Note: the PDK is modified. The flow below ran on IHP SG13G2 with a modified .lib file, in which the cells' delays, pin capacitances and power were randomly rescaled. The results are therefore not those of the original IHP SG13G2. The other PDK files (.lef, .gds, wire RC) are unchanged.

<file path="src/rtl/word_byte_serializer.sv">
// Serializes one NBYTES x BYTE_W word per handshake into a valid/ready byte stream.
// Back-to-back words load on the final-byte beat, so the stream has no bubbles.
module word_byte_serializer #(
    parameter int NBYTES    = 7,
    parameter int BYTE_W    = 8,
    parameter bit LSB_FIRST = 1'b1
) (
    input  logic                        clk,
    input  logic                        rst,
    input  logic [NBYTES*BYTE_W-1:0]    in_word,
    input  logic                        in_valid,
    output logic                        in_ready,
    output logic [BYTE_W-1:0]           out_byte,
    output logic                        out_valid,
    input  logic                        out_ready,
    output logic                        out_last,
    output logic [$clog2(NBYTES)-1:0]   byte_idx,
    output logic                        busy
);
    localparam int WW = NBYTES * BYTE_W;
    localparam int IW = $clog2(NBYTES);
    localparam logic [IW-1:0] LAST_IDX = IW'(NBYTES - 1);

    typedef enum logic {IDLE = 1'b0, SHIFT = 1'b1} state_t;

    state_t              state_q;
    logic [WW-1:0]       sr_q;
    logic [WW-1:0]       sr_d;
    logic [IW-1:0]       idx_q;
    logic [IW-1:0]       idx_d;
    logic [BYTE_W-1:0]   byte_q;
    logic                valid_q;
    logic                last_q;
    logic                accept;
    logic                beat;

    // The byte on the output end of the shift register is always the next one to send.
    function automatic logic [BYTE_W-1:0] head(input logic [WW-1:0] w);
        if (LSB_FIRST) return w[BYTE_W-1:0];
        else           return w[WW-1 -: BYTE_W];
    endfunction

    always_comb begin
        in_ready = !rst && ((state_q == IDLE) || (out_ready && last_q));
        accept   = in_valid && in_ready;
        beat     = valid_q && out_ready;
        idx_d    = idx_q + 1'b1;
        sr_d     = LSB_FIRST ? (sr_q >> BYTE_W) : (sr_q << BYTE_W);
    end

    always_ff @(posedge clk) begin
        if (rst) begin
            state_q <= IDLE;
            sr_q    <= '0;
            idx_q   <= '0;
            byte_q  <= '0;
            valid_q <= 1'b0;
            last_q  <= 1'b0;
        end else if (accept) begin
            // Covers both a load from IDLE and a reload on the final beat.
            state_q <= SHIFT;
            sr_q    <= in_word;
            idx_q   <= '0;
            byte_q  <= head(in_word);
            valid_q <= 1'b1;
            last_q  <= 1'b0;
        end else if (beat) begin
            if (last_q) begin
                state_q <= IDLE;
                sr_q    <= '0;
                idx_q   <= '0;
                byte_q  <= '0;
                valid_q <= 1'b0;
                last_q  <= 1'b0;
            end else begin
                sr_q    <= sr_d;
                idx_q   <= idx_d;
                byte_q  <= head(sr_d);
                last_q  <= (idx_d == LAST_IDX);
            end
        end
    end

    assign out_byte  = byte_q;
    assign out_valid = valid_q;
    assign out_last  = last_q;
    assign byte_idx  = idx_q;
    assign busy      = (state_q == SHIFT);
endmodule

</file>
<file path="config.mk">
export PLATFORM = ihp-sg13g2
export DESIGN_NAME = word_byte_serializer
export DESIGN_NICKNAME = d
export VERILOG_FILES = /design/src/rtl/word_byte_serializer.sv
export SDC_FILE = /design/constraint.sdc
export NUM_CORES = 1
export LEC_CHECK = 0
export BUFFER_PORTS_ARGS = -buffer_cell sg13g2_buf_2
export CAP_MARGIN = 15
export CORE_AREA = 20 20 150 153
export DETAILED_ROUTE_END_ITERATION = 12
export DIE_AREA = 0 0 170 173
export LIB_FILES = /design/modified/sg13g2_stdcell_typ_1p20V_25C.lib
export SYNTH_ARGS = -nofsm -noshare
export SYNTH_HDL_FRONTEND = slang
export SYNTH_SLANG_ARGS = --single-unit
</file>
<file path="constraint.sdc">
create_clock -name clk -period 0.85 [get_ports clk]
set_input_delay 0.1275 -clock clk [delete_from_list [all_inputs] [get_ports clk]]
set_output_delay 0.1275 -clock clk [all_outputs]
set_load 0.01 [all_outputs]
</file>
<file path="ihp-sg13g2_excerpts/config.mk">
# Some lines of ihp-sg13g2/config.mk
# The design's config.mk overrides what is set with ?=.
export DONT_USE_CELLS += \
sg13g2_lgcp_1 \
sg13g2_sighold \
sg13g2_slgcp_1 \
sg13g2_dfrbp_2
export IO_PLACER_V ?= Metal2
export IO_PLACER_H ?= Metal3
export CORE_MARGIN ?= 17.5
export PLACE_DENSITY ?= 0.65
export MIN_ROUTING_LAYER    ?= Metal2
export MAX_ROUTING_LAYER    ?= Metal5
</file>
<file path="ihp-sg13g2_excerpts/tech.lef">
# Some lines of ihp-sg13g2/lef/sg13g2_tech.lef
LAYER Metal2
  TYPE ROUTING ;
  DIRECTION VERTICAL ;
  PITCH 0.48 ;
  WIDTH 0.20 ;
END Metal2
LAYER Metal3
  TYPE ROUTING ;
  DIRECTION HORIZONTAL ;
  PITCH 0.42 ;
  WIDTH 0.20 ;
END Metal3
LAYER Metal4
  TYPE ROUTING ;
  DIRECTION VERTICAL ;
  PITCH 0.48 ;
  WIDTH 0.20 ;
END Metal4
LAYER Metal5
  TYPE ROUTING ;
  DIRECTION HORIZONTAL ;
  PITCH 0.42 ;
  WIDTH 0.20 ;
END Metal5
# Some lines of ihp-sg13g2/lef/sg13g2_stdcell.lef
SITE CoreSite
  CLASS CORE ;
  SIZE 0.48 BY 3.78 ;
END CoreSite
</file>
<file path="ihp-sg13g2_excerpts/setRC.tcl">
# Some lines of ihp-sg13g2/setRC.tcl
# Resistance in kohm and capacitance in pF, per um of wire. Final timing uses extracted values instead.
set_layer_rc -layer Metal2 -resistance 2.53519E-03 -capacitance 1.69121E-04
set_layer_rc -layer Metal3 -resistance 1.54329E-03 -capacitance 1.82832E-04
set_layer_rc -layer Metal4 -resistance 6.31424E-04 -capacitance 1.66454E-04
set_layer_rc -layer Metal5 -resistance 6.84051E-04 -capacitance 8.57431E-05
set_wire_rc -signal -resistance 2.07259E-03 -capacitance 1.73072E-04
set_wire_rc -clock -resistance 2.48603E-03 -capacitance 1.44812E-04
</file>
<file path="ihp-sg13g2_excerpts/modified/cells.lib">
/* Modified .lib (not the original IHP SG13G2 values) */
/* Excerpt of the modified library that the flow read. Cells: for some kinds of gate, the type with
   the most total area after synthesis (run 1). It also covers part of the worst setup path after
   synthesis (run 1). Delay tables are given for some arcs of that path, cut to the rows and columns
   near its slews and loads. Of an arc's conditions, only those that set its delay on the path are
   kept. Further tables are examples, with their first few index points only. Other cells,
   attributes and tables are omitted. */
/* /design/modified/sg13g2_stdcell_typ_1p20V_25C.lib (modified) */
library (sg13g2_stdcell_typ_1p20V_25C) {
  delay_model : table_lookup;
  capacitive_load_unit (1,pf);
  leakage_power_unit : "1pW";
  time_unit : "1ns";
  voltage_unit : "1V";
  input_threshold_pct_fall : 50;
  input_threshold_pct_rise : 50;
  nom_voltage : 1.2;
  output_threshold_pct_fall : 50;
  output_threshold_pct_rise : 50;
  slew_lower_threshold_pct_fall : 20;
  slew_lower_threshold_pct_rise : 20;
  slew_upper_threshold_pct_fall : 80;
  slew_upper_threshold_pct_rise : 80;
  power_lut_template (POWER_7x7ds1) {
    variable_1 : input_transition_time;
    variable_2 : total_output_net_capacitance;
  }
  lu_table_template (TIMING_DELAY_7x7ds1) {
    variable_1 : input_net_transition;
    variable_2 : total_output_net_capacitance;
  }
  power_lut_template (passive_POWER_7x1ds1) {
    variable_1 : input_transition_time;
  }
  cell (sg13g2_a22oi_1) {
    area : 10.8486;
    cell_leakage_power : 320.778;
    pin (Y) {
      direction : "output";
      function : "!((A1*A2)+(B1*B2))";
      timing () {
        related_pin : "A2";
        timing_sense : negative_unate;
        timing_type : combinational;
        when : "(A1 * B1)";
        cell_fall (TIMING_DELAY_7x7ds1) {
          index_1 ("0.0186, 0.0966");
          index_2 ("0.001, 0.0234");
          values ( \
            "0.0701543, 0.20786", \
            "0.113928, 0.261992" \
          );
        }
      }
      internal_power () {
        related_pin : "B2";
        rise_power (POWER_7x7ds1) {
          index_1 ("0.0186, 0.0966, 0.174");
          index_2 ("0.001, 0.0234, 0.039");
          values ( \
            "0.00340853, 0.00373039, 0.00371486", \
            "0.00305973, 0.00343255, 0.00351213", \
            "0.00312876, 0.00340698, 0.00339574" \
          );
        }
      }
    }
    pin (A1) {
      direction : "input";
      capacitance : 0.00226564;
    }
    pin (A2) {
      direction : "input";
      capacitance : 0.00225985;
    }
    pin (B1) {
      direction : "input";
      capacitance : 0.00221765;
    }
    pin (B2) {
      direction : "input";
      capacitance : 0.00220123;
    }
  }
  cell (sg13g2_and2_1) {
    area : 9.072;
    cell_leakage_power : 185.774;
    pin (X) {
      direction : "output";
      function : "(A*B)";
      timing () {
        related_pin : "A";
        timing_sense : positive_unate;
        timing_type : combinational;
        cell_fall (TIMING_DELAY_7x7ds1) {
          index_1 ("0.0186, 0.0966");
          index_2 ("0.001, 0.0234");
          values ( \
            "0.0828793, 0.165078", \
            "0.132208, 0.216456" \
          );
        }
      }
    }
    pin (A) {
      direction : "input";
      capacitance : 0.0020849;
    }
    pin (B) {
      direction : "input";
      capacitance : 0.00207962;
    }
  }
  cell (sg13g2_buf_4) {
    area : 14.5152;
    pin (X) {
      direction : "output";
      function : "A";
      timing () {
        related_pin : "A";
        timing_sense : positive_unate;
        timing_type : combinational;
        cell_rise (TIMING_DELAY_7x7ds1) {
          index_1 ("0.0186, 0.0966");
          index_2 ("0.001, 0.0936");
          values ( \
            "0.0914129, 0.188949", \
            "0.145205, 0.244267" \
          );
        }
      }
    }
    pin (A) {
      direction : "input";
      capacitance : 0.00296172;
    }
  }
  cell (sg13g2_buf_8) {
    area : 23.5872;
    cell_leakage_power : 1288.4;
    pin (X) {
      direction : "output";
      function : "A";
      timing () {
        related_pin : "A";
        timing_sense : positive_unate;
        timing_type : combinational;
        cell_rise (TIMING_DELAY_7x7ds1) {
          index_1 ("0.0966, 0.174, 0.3294");
          index_2 ("0.001, 0.1872");
          values ( \
            "0.120845, 0.216327", \
            "0.152576, 0.25059", \
            "0.198459, 0.30223" \
          );
        }
      }
    }
    pin (A) {
      direction : "input";
      capacitance : 0.00685262;
    }
  }
  cell (sg13g2_dfrbpq_1) {
    area : 48.9888;
    cell_leakage_power : 944.455;
    pin (Q) {
      direction : "output";
      function : "IQ";
      timing () {
        related_pin : "CLK";
        timing_sense : non_unate;
        timing_type : rising_edge;
        cell_fall (TIMING_DELAY_7x7ds1) {
          index_1 ("0.0186, 0.0966");
          index_2 ("0.001, 0.0234, 0.039, 0.0648");
          values ( \
            "0.135771, 0.184024, 0.214483, 0.264756", \
            "0.168867, 0.217231, 0.247811, 0.298057" \
          );
        }
      }
    }
    pin (CLK) {
      direction : "input";
      capacitance : 0.0026035;
      internal_power () {
        rise_power (passive_POWER_7x1ds1) {
          index_1 ("0.0186, 0.0966");
          values ( \
            "0.00905838, 0.00874161" \
          );
        }
      }
    }
    pin (D) {
      direction : "input";
      capacitance : 0.00133444;
    }
    pin (RESET_B) {
      direction : "input";
      capacitance : 0.00478146;
    }
    ff (IQ,IQN) {
      clear : "RESET_B'";
      clocked_on : "CLK";
      next_state : "D";
    }
  }
  cell (sg13g2_inv_1) {
    area : 5.4432;
    cell_leakage_power : 80.0141;
    pin (Y) {
      direction : "output";
      function : "!(A)";
      timing () {
        related_pin : "A";
        timing_sense : negative_unate;
        timing_type : combinational;
        cell_rise (TIMING_DELAY_7x7ds1) {
          index_1 ("0.0186, 0.0966, 0.174");
          index_2 ("0.001, 0.0234, 0.039");
          values ( \
            "0.0263228, 0.108668, 0.164015", \
            "0.0509868, 0.163045, 0.220598", \
            "0.0633079, 0.206118, 0.270383" \
          );
        }
      }
    }
    pin (A) {
      direction : "input";
      capacitance : 0.00252336;
    }
  }
  cell (sg13g2_nand2_1) {
    area : 7.2576;
    cell_leakage_power : 129.993;
    pin (Y) {
      direction : "output";
      function : "!(A*B)";
      timing () {
        related_pin : "A";
        timing_sense : negative_unate;
        timing_type : combinational;
        cell_rise (TIMING_DELAY_7x7ds1) {
          index_1 ("0.0186, 0.0966");
          index_2 ("0.001, 0.0234, 0.039");
          values ( \
            "0.0238539, 0.0912033, 0.136601", \
            "0.0458909, 0.135989, 0.183006" \
          );
        }
      }
      internal_power () {
        related_pin : "B";
        rise_power (POWER_7x7ds1) {
          index_1 ("0.0186, 0.0966, 0.174");
          index_2 ("0.001, 0.0234, 0.039");
          values ( \
            "0.00287722, 0.00309485, 0.00305844", \
            "0.00265221, 0.00289405, 0.00290172", \
            "0.00282381, 0.0028031, 0.00285783" \
          );
        }
      }
    }
    pin (A) {
      direction : "input";
      capacitance : 0.00239532;
    }
    pin (B) {
      direction : "input";
      capacitance : 0.00247184;
    }
  }
  cell (sg13g2_nor3_2) {
    area : 16.3296;
    cell_leakage_power : 230.28;
    pin (Y) {
      direction : "output";
      function : "!(A+B+C)";
      timing () {
        related_pin : "C";
        timing_sense : negative_unate;
        timing_type : combinational;
        cell_rise (TIMING_DELAY_7x7ds1) {
          index_1 ("0.0186, 0.0966");
          index_2 ("0.001, 0.0468");
          values ( \
            "0.065743, 0.360007", \
            "0.0987289, 0.401631" \
          );
        }
      }
    }
    pin (A) {
      direction : "input";
      capacitance : 0.00414698;
    }
    pin (B) {
      direction : "input";
      capacitance : 0.0041413;
    }
    pin (C) {
      direction : "input";
      capacitance : 0.00401173;
    }
  }
  cell (sg13g2_o21ai_1) {
    area : 9.072;
    cell_leakage_power : 229.218;
    pin (Y) {
      direction : "output";
      function : "!((A1+A2)*B1)";
      timing () {
        related_pin : "A1";
        timing_sense : negative_unate;
        timing_type : combinational;
        cell_rise (TIMING_DELAY_7x7ds1) {
          index_1 ("0.0186, 0.0966");
          index_2 ("0.001, 0.0234, 0.039");
          values ( \
            "0.100262, 0.33544, 0.496476", \
            "0.143022, 0.384048, 0.545508" \
          );
        }
      }
    }
    pin (A1) {
      direction : "input";
      capacitance : 0.00310183;
    }
    pin (A2) {
      direction : "input";
      capacitance : 0.00307335;
    }
    pin (B1) {
      direction : "input";
      capacitance : 0.00295286;
    }
  }
  cell (sg13g2_tiehi) {
    area : 7.2576;
    cell_leakage_power : 128.326;
    pin (L_HI) {
      direction : "output";
      function : "1";
    }
  }
}
</file>
(results with the modified .lib)
Use of the excerpt's cells after synthesis (run 1) --
Instances and area:
- dfrbpq_1 | count 61, area 2988.3 µm²
- nand2_1 | count 101, area 733.0 µm²
- a22oi_1 | count 56, area 607.5 µm²
- buf_8 | count 5, area 117.9 µm²
- inv_1 | count 9, area 49.0 µm²
- nor3_2 | count 2, area 32.7 µm²
- buf_4 | count 2, area 29.0 µm²
- and2_1 | count 1, area 9.1 µm²
- o21ai_1 | count 1, area 9.1 µm²
- tiehi | count 1, area 7.3 µm²
- other types (13) | count 38, area 333.8 µm²
- total | count 277, area 4916.7 µm²

Worst setup path after synthesis (run 1), arc by arc --
Ideal clock, no wire load.
Launch: path type reg2reg, launch clock arrival 0.0000 ns
Arc by arc:
- dfrbpq_1 | pins CLK->Q, transitions rise->fall, input slew 0.0000 ns, output load 0.0294 pF, arc delay 0.1877 ns, arrival at the output 0.1877 ns
- and2_1 | pins A->X, transitions fall->fall, input slew 0.0848 ns, output load 0.0062 pF, arc delay 0.1444 ns, arrival at the output 0.3321 ns
- nor3_2 | pins C->Y, transitions fall->rise, input slew 0.0468 ns, output load 0.0091 pF, arc delay 0.1303 ns, arrival at the output 0.4624 ns
- buf_8 | pins A->X, transitions rise->rise, input slew 0.1369 ns, output load 0.0339 pF, arc delay 0.1545 ns, arrival at the output 0.6169 ns
- buf_4 | pins A->X, transitions rise->rise, input slew 0.0458 ns, output load 0.0230 pF, arc delay 0.1334 ns, arrival at the output 0.7503 ns
- a22oi_1 | pins A2->Y, transitions rise->fall, input slew 0.0528 ns, output load 0.0024 pF, arc delay 0.0980 ns, arrival at the output 0.8483 ns
- nand2_1 | pins A->Y, transitions fall->rise, input slew 0.0640 ns, output load 0.0013 pF, arc delay 0.0379 ns, arrival at the output 0.8862 ns
At the end point: arrival time 0.8862 ns, required time 0.7462 ns, path slack -0.1399 ns

(results with the modified .lib)
==> results.toml, run 1 <==
[status]
status = "complete, but fails checks"
violations = "fanout limit, setup timing"

[detailed_routing]
drt_iter0_drc = 91
route.detailed.drc = 0
viasPerCell = 4.79
vias = 2542
wirelength_microns = 11700
drt_pass1_iterations = 4
final_antenna_net_count = 0
wl_per_cell_microns = 21.9

[worst_setup_path]
max_stage_delay_ps = 240
critPathBufInv = 2
cpMostUsedCell = "buf_8"
cp_data_arrival_time_ps = 1440
slowest_stage = "nor3_2"
crit_cells = 6
start_kind = "flip-flop"
critPathKind = "reg2reg"
cp_top_family = "simple AND/OR/NAND/NOR gates"
path_max_fanout = 6
end_kind = "flip-flop"
r2r_cells = 6
crit_chain = "and2_1 > nor3_2 > buf_8 > buf_8 > a22oi_1 > nand2_1"
cp.required_ps = 1150

[grt]
grt.total_usage_pct = 5.41
grt_pass1_vias = 2795
grt_start_max_net_pins = 17
antenna_found_initial = 0
grt_first_pass_wirelength_microns = 17800
grt_overflow_total = 0

[pwr]
p_per_area_mw_per_mm2 = 880
power_frac_clock_pct = 41.0
switchingPower_mw = 1.11
combPwrFrac_pct = 12.1
ir_worst_vdd_mv = 23.0
seq_power_share_pct = 46.9
internal-power_mw = 6.18
swShare_pct = 15.2
p_leak_nw = 1280

[sta]
timing.final.crit_share_pct = 134
fin_ws_ps = -287
fin_crit_ps = 1140
max_clock_freq_mhz = 879
finalHoldViolations = 0
maxSlewViolCount = 0
rsz0062_at_grt = "true"
holdWs_ps = 40.7
tns_ps = -14200
fin_skew_ps = 4.27
tightestPinTransition_ps = 230
relSlewSlack_pct = 90.8
drv_fanout = 1
finalSetupViolCount = 64

[floorplan]
start_util_pct = 29.5
placementRows = 34
die_y_microns = 173
core-area_sq_mm = 0.0167
n_tap_cell = 0
die_area_sq_mm = 0.0294
die_w_microns = 170
ios = 75

[place]
gp_congestion = 0.537
place_inst = 431
portBuffers = 74
dp_hpwl_microns = 8200

[final_layout]
num_antenna_cells = 0
drive_above_1_share_pct = 28.2
fill_cells = 943
nets = 578
areaGrowthSynthToFinish_pct = 68.3
postLayoutCoreUtil_pct = 49.7
instances_no_fill = 531

[run]
maxCapViolations = 0

[clocking]
tritoncts = "built"
clockRootBuffer = "buf_4"
clk_pin_slew_worst_paths_ps = 40
cts_buffer_depth = 2
clock_latency_ps = 410
numClockSinks = 61
htree_levels = 4
cts_made_buffers = 17

[yosys]
ys.warnings.count = 1
syn_area_per_cell_sq_um = 17.8
ys_ff_latch = 61
synth_cells = 277
ys_seq_area_share_pct = 60.8
synth_top_area_cell = "dfrbpq_1"
synth.top_cell.area_share_pct = 60.8
synth_area_sq_mm = 0.00492
synth.distinct_cells = 23
synthTopCellsByArea = "dfrbpq_1, nand2_1, a22oi_1"

[worst_hold_path]
whs_path_depth = 3
hold_path_class = "in2reg"
-- kinds of logic (layout without fill, tap and decap cells) --
| family | Yosys count | count (layout) | synth area share [%] |
|---|---|---|---|
| buffers and inverters | 35 | 229 | 6.90 |
| DFF | 61 | 61 | 60.8 |
| AOI/OAI and AO/OA | 65 | 65 | 14.3 |
| other | 1 | 61 | 0.148 |
| and+or+nand+nor | 115 | 115 | 17.9 |
-- worst register-to-register path: stages, from the launching register on --
cell and delay (ps):
dfrbpq_2 180, and2_1 120, nor3_2 240, buf_8 200
buf_8 100, a22oi_1 120, nand2_1 70
-- flip-flops by register name, indices dropped and copies added, names as in the netlist --
name       cells
out_last       1
byte_idx       3
sr_q          56
out_valid      1
-- per-stage QoR --
| step | power (mW) | setup WS [ps] | area (sq um) |
|---|---|---|---|
| 2_1_floorplan | 3.68 | -114 | 5370 |
| 3_3_place_gp | 3.88 | -302 | 6110 |
| 3_5_place_dp | 3.90 | -356 | 6110 |
| 4_1_cts | 7.24 | -270 | 7990 |
| 6_report | 7.28 | -287 | 8280 |
| 5_1_grt | 7.55 | -348 | 8280 |
-- cell usage after synthesis --
cell,n
a21o_1,1
a21oi_1,5
a21oi_2,1
a221oi_1,1
a22oi_1,56
and2_1,1
buf_1,16
buf_2,3
buf_4,2
buf_8,5
dfrbpq_1,61
inv_1,9
nand2_1,101
nand2_2,2
nand2b_1,1
nand3_1,1
nand3b_1,1
nor2_1,3
nor2b_1,2
nor3_2,2
nor4_1,1
o21ai_1,1
tiehi,1
-- timing repair --
action | in CTS | in global routing
setup buffers | 5 | 9
endpoints found under the setup margin | 67 | 75
pin swaps | 43 | 32
hold buffers | 56 | 0
endpoints found under the hold margin | 56 | 0
gates resized for setup | 51 | 27
-- cell type report --
class	count	area [sq um]	area share [%]
clock inverters	3	16.3	0.197
tie cells	61	443	5.35
repair buffers	188	2660	32.1
inverters	9	49.0	0.592
multi-input cells	180	1630	19.6
flip-flops and latches	61	3010	36.4
clock buffers	29	479	5.79
-- path summary, 6_finish.rpt --
check	from	end	slack, ps
setup / recovery	out_valid	sr_q[33]	-290
hold / removal	rst	out_valid	40
setup reg to reg	out_valid	sr_q[33]	-290
hold reg to reg	sr_q[38]	sr_q[30]	320
-- routing by layer --
metal	vias to the layer above	wire length, microns	track usage, %	part of all wire (%)
Metal1	1432	-	-	-
Metal2	1094	6390	13.0	55
Metal3	16	5210	9.03	45
Metal4	0	52	0	0.45
Metal5	-	0	0	0
-- layout by cell type, fill, tap and decap left out --
cell | Yosys | final
a221oi_1 | 1 | 1
dfrbpq_1 | 61 | 49
nand3_1 | 1 | 1
buf_1 | 16 | 36
buf_4 | 2 | 1
nand2_2 | 2 | 2
and2_1 | 1 | 1
dlygate4sd3_1 | 0 | 56
nand3b_1 | 1 | 1
buf_16 | 0 | 5
nor2b_1 | 2 | 2
dfrbpq_2 | 0 | 12
o21ai_1 | 1 | 1
nor3_2 | 2 | 2
nor4_2 | 0 | 1
nand2_1 | 101 | 101
a22oi_1 | 56 | 56
buf_2 | 3 | 75
a21oi_2 | 1 | 5
tiehi | 1 | 61
nor2_1 | 3 | 1
a21oi_1 | 5 | 1
nand2b_1 | 1 | 1
a21o_2 | 0 | 1
nor2_2 | 0 | 2
inv_1 | 9 | 12
buf_8 | 5 | 44
-- power groups by stage --
stage | logic [mW] | registers [mW] | clock network, mW
2_1_floorplan | 0.260 | 3.42 | 0
3_3_place_gp | 0.441 | 3.44 | 0
3_5_place_dp | 0.451 | 3.45 | 0
4_1_cts | 0.787 | 3.41 | 3.05
5_1_grt | 0.947 | 3.43 | 3.17
6_report | 0.884 | 3.42 | 2.99
Power figures use the tool's default switching activity.
==> run 2, diff against run 1 <==
--- a/config.mk
+++ b/config.mk
@@ -5,11 +5,12 @@
 export SDC_FILE = /design/constraint.sdc
 export NUM_CORES = 1
 export LEC_CHECK = 0
+export ABC_AREA = 1
 export BUFFER_PORTS_ARGS = -buffer_cell sg13g2_buf_2
 export CAP_MARGIN = 15
-export CORE_AREA = 20 20 150 153
+export CORE_AREA = 20 20 180 183
 export DETAILED_ROUTE_END_ITERATION = 12
-export DIE_AREA = 0 0 170 173
+export DIE_AREA = 0 0 200 203
 export LIB_FILES = /design/modified/sg13g2_stdcell_typ_1p20V_25C.lib
 export SYNTH_ARGS = -nofsm -noshare
 export SYNTH_HDL_FRONTEND = slang
(results with the modified .lib)
==> run 2 against run 1 <==
First-iteration DRC count grew to 2.7 times the previous value. Highest routed layer is now Metal5. Critical path depth up 2. The flow still finishes with violations (fanout limit, setup timing). Cell count grew 62%. Die area rose by 38%. Flip-flop and latch count unchanged.
==> results.toml, run 2 <==
[sta]
max_clock_freq_mhz = 835
fin_skew_ps = 7.39
rsz0062_at_grt = "true"
tightestPinTransition_ps = 200
fin_crit_ps = 1200
drv_fanout = 1
timing.final.crit_share_pct = 141
maxSlewViolCount = 0
finalHoldViolations = 0
holdWs_ps = 120
relSlewSlack_pct = 92.0
finalSetupViolCount = 65
fin_ws_ps = -348

[yosys]
synth.top_cells.by_count = "nand2_1, inv_1, dfrbpq_1, nand3_1, nand4_1"
ys.warnings.count = 1
ys.flop_type = "dfrbpq_1"
ys_ff_latch = 61
synth_area_sq_mm = 0.00753
synth.top_cell.area_share_pct = 39.7
synth_cells = 629
syn_area_per_cell_sq_um = 12.0
synthTopCellsByArea = "dfrbpq_1, nand2_1, inv_1"
synth_top_area_cell = "dfrbpq_1"
ys_seq_area_share_pct = 39.7
synthMostInstantiatedCell = "nand2_1"
synth.distinct_cells = 16

[place]
dp_slack_ps = -376
placed_cell_area_sq_mm = 0.00872
portBuffers = 74
gp_congestion = 0.501
dp_hpwl_microns = 13000

[detailed_routing]
drt_pass1_iterations = 4
vias = 4233
wirelength_metal2_microns = 9530
wirelength_microns = 17400
wl_per_cell_microns = 20.2
final_antenna_net_count = 0
route.detailed.drc = 0
wl_metal3_microns = 7360
dr_wl_metal4_microns = 524
viasPerCell = 4.92
drt_iter0_drc = 245

[clocking]
clk_pin_slew_worst_paths_ps = 30
clockRootBuffer = "buf_8"
numClockSinks = 61
htree_levels = 4
cts_made_buffers = 17
clock_latency_ps = 360
cts_buffer_depth = 2
tritoncts = "built"

[final_layout]
areaGrowthSynthToFinish_pct = 48.3
largest_reg_flops = 56
final_area_sq_mm = 0.0112
max_flop_register = "sr_q"
drive_above_1_share_pct = 33.4
final_common_cell = "nand2_1"
seq_area_sq_mm = 0.00300
postLayoutCoreUtil_pct = 44.0
multiInputGateArea_sq_mm = 0.00354
num_antenna_cells = 0
final_cell_mix = "nand2_1, inv_1, nand2_2"
fill_cells = 1608
nets = 909

[pwr]
internal-power_mw = 8.23
swShare_pct = 16.0
combPwrFrac_pct = 13.5
seq_power_share_pct = 34.8
p_per_area_mw_per_mm2 = 878
ir_worst_vdd_mv = 18.9
p_leak_nw = 2070
power_frac_clock_pct = 51.7
switchingPower_mw = 1.56
power_mw = 9.80

[floorplan]
core-area_sq_mm = 0.0254
die_area_sq_mm = 0.0406
start_util_pct = 29.7
die_w_microns = 200
placementRows = 42
n_tap_cell = 0
die_y_microns = 203
ios = 75

[worst_setup_path]
cp.required_ps = 720
path_max_fanout = 3
max_stage_delay_ps = 160
start_kind = "flip-flop"
cpMostUsedCell = "nand2_2"
critPathKind = "reg2out"
slowest_stage = "dfrbpq_2"
cp_data_arrival_time_ps = 1070
end_kind = "output port"
crit_chain = "nand2_2 > nand2_2 > buf_2 > buf_8 > buf_16 > nand2_2 > inv_2 > buf_8"

[status]
violations = "fanout limit, setup timing"
status = "complete, but fails checks"

[grt]
grt_first_pass_wirelength_microns = 26300
antenna_found_initial = 0
grt_start_max_net_pins = 17
grt.total_usage_pct = 5.65
grt_pass1_vias = 4341
grt_overflow_total = 0

[worst_hold_path]
hold_path_class = "in2reg"

[run]
maxCapViolations = 0
## run 2: cell count changes after synthesis, sizes merged, moves of 2 or more
cell	delta
buf	+32
nor2b	-2
nor3	-2
inv	+107
nand4	+49
nand3	+60
nand2	+174
o21ai	+2
a21oi	-6
a22oi	-56
## run 2: kinds of logic (layout without fill, tap and decap cells)
| family | count (synthesis) | after routing | share of synthesized area, % |
|---|---|---|---|
| other | 1 | 61 | 0.0964 |
| and+or+nand+nor | 390 | 390 | 41.7 |
| AOI/OAI and AO/OA | 3 | 3 | 0.362 |
| buffers and inverters | 174 | 346 | 18.2 |
| DFF | 61 | 61 | 39.7 |
## run 2: worst paths after layout
| path | start | end | slack, ps | depth (start not counted) |
|---|---|---|---|---|
| worst max-delay path | out_last | in_ready | -350 | 8 |
| worst min-delay path | rst | out_last | 120 | 5 |
| worst max register to register | out_last | byte_idx[0] | -340 | 11 |
| worst min register to register | sr_q[4] | sr_q[4] | 340 | 4 |
## run 2: area by class of cell
cell class                 count  area share [%]
clock inverter                 3           0.146
inverter                     116            5.95
clock buffer                  28            7.43
multi-input combinational    393            31.7
tie                           61            3.97
timing repair buffer         199            24.0
sequential                    61            26.8
## run 2: metal layers
layer | vias to the layer above | share of wire [%] | GRT usage [%]
Metal5 | - | 0.040 | 0
Metal4 | 2 | 3.0 | 0.0644
Metal3 | 86 | 42 | 9.08
Metal2 | 1802 | 55 | 13.9
Metal1 | 2343 | - | -
## run 2: timing repair
item / 4_1_cts / 5_1_grt
endpoints found under the setup margin: 66 / 67
hold buffers: 6 / 2
pin swaps: 9 / 4
resized for setup: 92 / 126
endpoints found under the hold margin: 6 / 2
setup buffers: 12 / 6
## run 2: through the flow
step	cells	setup TNS, ps
after floorplan	689	-10170
final	861	-18030
after CTS	854	-16790
after detailed placement	807	-19990
after global placement	807	-17920
after global routing	861	-24200
## run 2: worst max-delay path, delay by kind of cell, from the launching register on
kind          cells  cell delay [ps]
buf+inv           5              440
flops             1              160
simple gates      3              110
## run 2: power by group through the flow
stage          combinational [mW]  clock (mW)  sequential (mW)
2_1_floorplan               0.638           0             3.41
4_1_cts                      1.16        5.12             3.40
5_1_grt                      1.44        5.27             3.42
3_5_place_dp                0.879           0             3.44
3_3_place_gp                0.874           0             3.43
6_report                     1.32        5.06             3.41
==> run 3, diff against run 2 <==
--- a/config.mk
+++ b/config.mk
@@ -8,9 +8,9 @@
 export ABC_AREA = 1
 export BUFFER_PORTS_ARGS = -buffer_cell sg13g2_buf_2
 export CAP_MARGIN = 15
-export CORE_AREA = 20 20 180 183
+export CORE_AREA = 20 20 204 162
 export DETAILED_ROUTE_END_ITERATION = 12
-export DIE_AREA = 0 0 200 203
+export DIE_AREA = 0 0 224 182
 export LIB_FILES = /design/modified/sg13g2_stdcell_typ_1p20V_25C.lib
 export SYNTH_ARGS = -nofsm -noshare
 export SYNTH_HDL_FRONTEND = slang
(results with the modified .lib)
==> run 3 against run 2 <==
The flow still finishes with violations (fanout limit, setup timing). Worst hold slack worse by 100 ps. Non-clock buffer count down 8. Flip-flop and latch count did not move. Sequential share of layout area is 0.47 points lower. Register-to-register slack improved by 60 ps. Cell count decreased by 0.81%. Global-route usage is 0.072 points higher. Clock power rose by 1%. Clock skew shrank 4.3 ps. Design area is 1.7% higher. Maximum frequency grew 5.5%. Combinational power rose by 8%.
==> results.toml, run 3 (synthesis results as in run 2) <==
[worst_setup_path]
reg2reg_to = "byte_idx[0]"
r2r_cells = 10
start_kind = "flip-flop"
critPathKind = "reg2out"
end_kind = "output port"
cp_data_arrival_time_ps = 1010
regToRegStartpoint = "out_last"
r2r_slack_ps = -280
path_max_fanout = 5
cp.required_ps = 720

[final_layout]
max_flop_register = "sr_q"
final_area_sq_mm = 0.0113
final_cell_mix = "nand2_1, inv_1, buf_2"
areaGrowthSynthToFinish_pct = 50.8
postLayoutCoreUtil_pct = 45.4
final_common_cell = "nand2_1"
drive_above_1_share_pct = 31.4
num_antenna_cells = 0
largest_reg_flops = 56
nets = 901

[detailed_routing]
wirelength_microns = 17000
route.detailed.drc = 0
drt_iter0_drc = 150
vias = 4112
viasPerCell = 4.81
wl_per_cell_microns = 19.9
drt_pass1_iterations = 4
final_antenna_net_count = 0

[place]
gp_congestion = 0.541
dp_slack_ps = -363
portBuffers = 74
placed_cell_area_sq_mm = 0.00873
dp_hpwl_microns = 13100

[status]
violations = "fanout limit, setup timing"
status = "complete, but fails checks"

[grt]
grt_overflow_total = 0
grt_pass1_vias = 4365
grt.total_usage_pct = 5.73
antenna_found_initial = 0
grt_start_max_net_pins = 17
grt_first_pass_wirelength_microns = 26900

[pwr]
p_leak_nw = 2010
ir_worst_vdd_mv = 26.2
p_per_area_mw_per_mm2 = 877

[sta]
tightestPinTransition_ps = 188
fin_crit_ps = 1140
fin_skew_ps = 3.06
timing.final.crit_share_pct = 134
finalSetupViolCount = 65
max_clock_freq_mhz = 880
fin_ws_ps = -286
maxSlewViolCount = 0
holdWs_ps = 18.2
drv_fanout = 1
relSlewSlack_pct = 92.5
rsz0062_at_grt = "true"
finalHoldViolations = 0

[floorplan]
die_area_sq_mm = 0.0408
n_tap_cell = 0
core-area_sq_mm = 0.0250
start_util_pct = 30.1
die_y_microns = 182
die_w_microns = 224
ios = 75
placementRows = 36

[clocking]
clk_pin_slew_worst_paths_ps = 40
cts_made_buffers = 17
tritoncts = "built"
numClockSinks = 61
clockRootBuffer = "buf_8"
clock_latency_ps = 360
cts_buffer_depth = 2
htree_levels = 4

[worst_hold_path]
hp-start = "in_word[52]"
hold_path_class = "in2reg"
worstHoldEndpoint = "sr_q[52]"
whs_path_depth = 5

[run]
maxCapViolations = 0
==> run 3: worst max path at each step <==
| stage | startpoint | end | slack [ps] | cells past startpoint |
|---|---|---|---|---|
| 3_5_place_dp | rst | sr_q[37] | -360 | 10 |
| 3_3_place_gp | rst | sr_q[21] | -370 | 10 |
| 6_report | out_last | in_ready | -290 | 7 |
| 2_1_floorplan | out_last | sr_q[18] | -190 | 12 |
| 5_1_grt | out_last | byte_idx[0] | -400 | 10 |
| 4_1_cts | out_last | in_ready | -290 | 7 |
==> run 3: metal layers <==
| layer | track usage (%) | wire [microns] |
|---|---|---|
| Metal5 | 0 | 0 |
| Metal3 | 10.1 | 8140 |
| Metal4 | 0 | 287 |
| Metal2 | 13.0 | 8600 |
==> run 3: worst max-delay path: stages, from the launching register on <==
cell      delay (ps)
dfrbpq_2         170
nand2_2           30
nand2_2           60
buf_8            110
buf_16           100
nand2_2           30
inv_2             40
buf_8             90
==> run 3: final cells by class <==
type | instances | area (sq um)
clock inverters | 3 | 16.3
inverters | 116 | 666
flip-flops and latches | 61 | 2990
fillers | 1541 | 13700
repair buffers | 191 | 2930
clock buffers | 29 | 836
tie cells | 61 | 443
multi-input cells | 393 | 3460
==> run 3: timing repair <==
| action | 4_1_cts | 5_1_grt |
|---|---|---|
| endpoints found under the hold margin | 2 | 0 |
| hold buffers | 2 | 0 |
| resized for setup | 173 | 43 |
| setup buffers | 10 | 3 |
| pin swaps | 21 | 9 |
| endpoints found under the setup margin | 66 | 66 |
==> run 3: stage by stage <==
step	instances	TNS, ps	power, mW
after floorplan	689	-10170	4.05
after global placement	808	-18450	4.32
after detailed placement	808	-19460	4.33
after CTS	852	-14030	9.95
after global routing	854	-20640	10.3
final	854	-14010	9.96
==> run 3: report_power, final <==
group	switching (mW)	internal, mW
registers	0.0559	3.35
clock network	1.03	4.09
logic	0.513	0.918
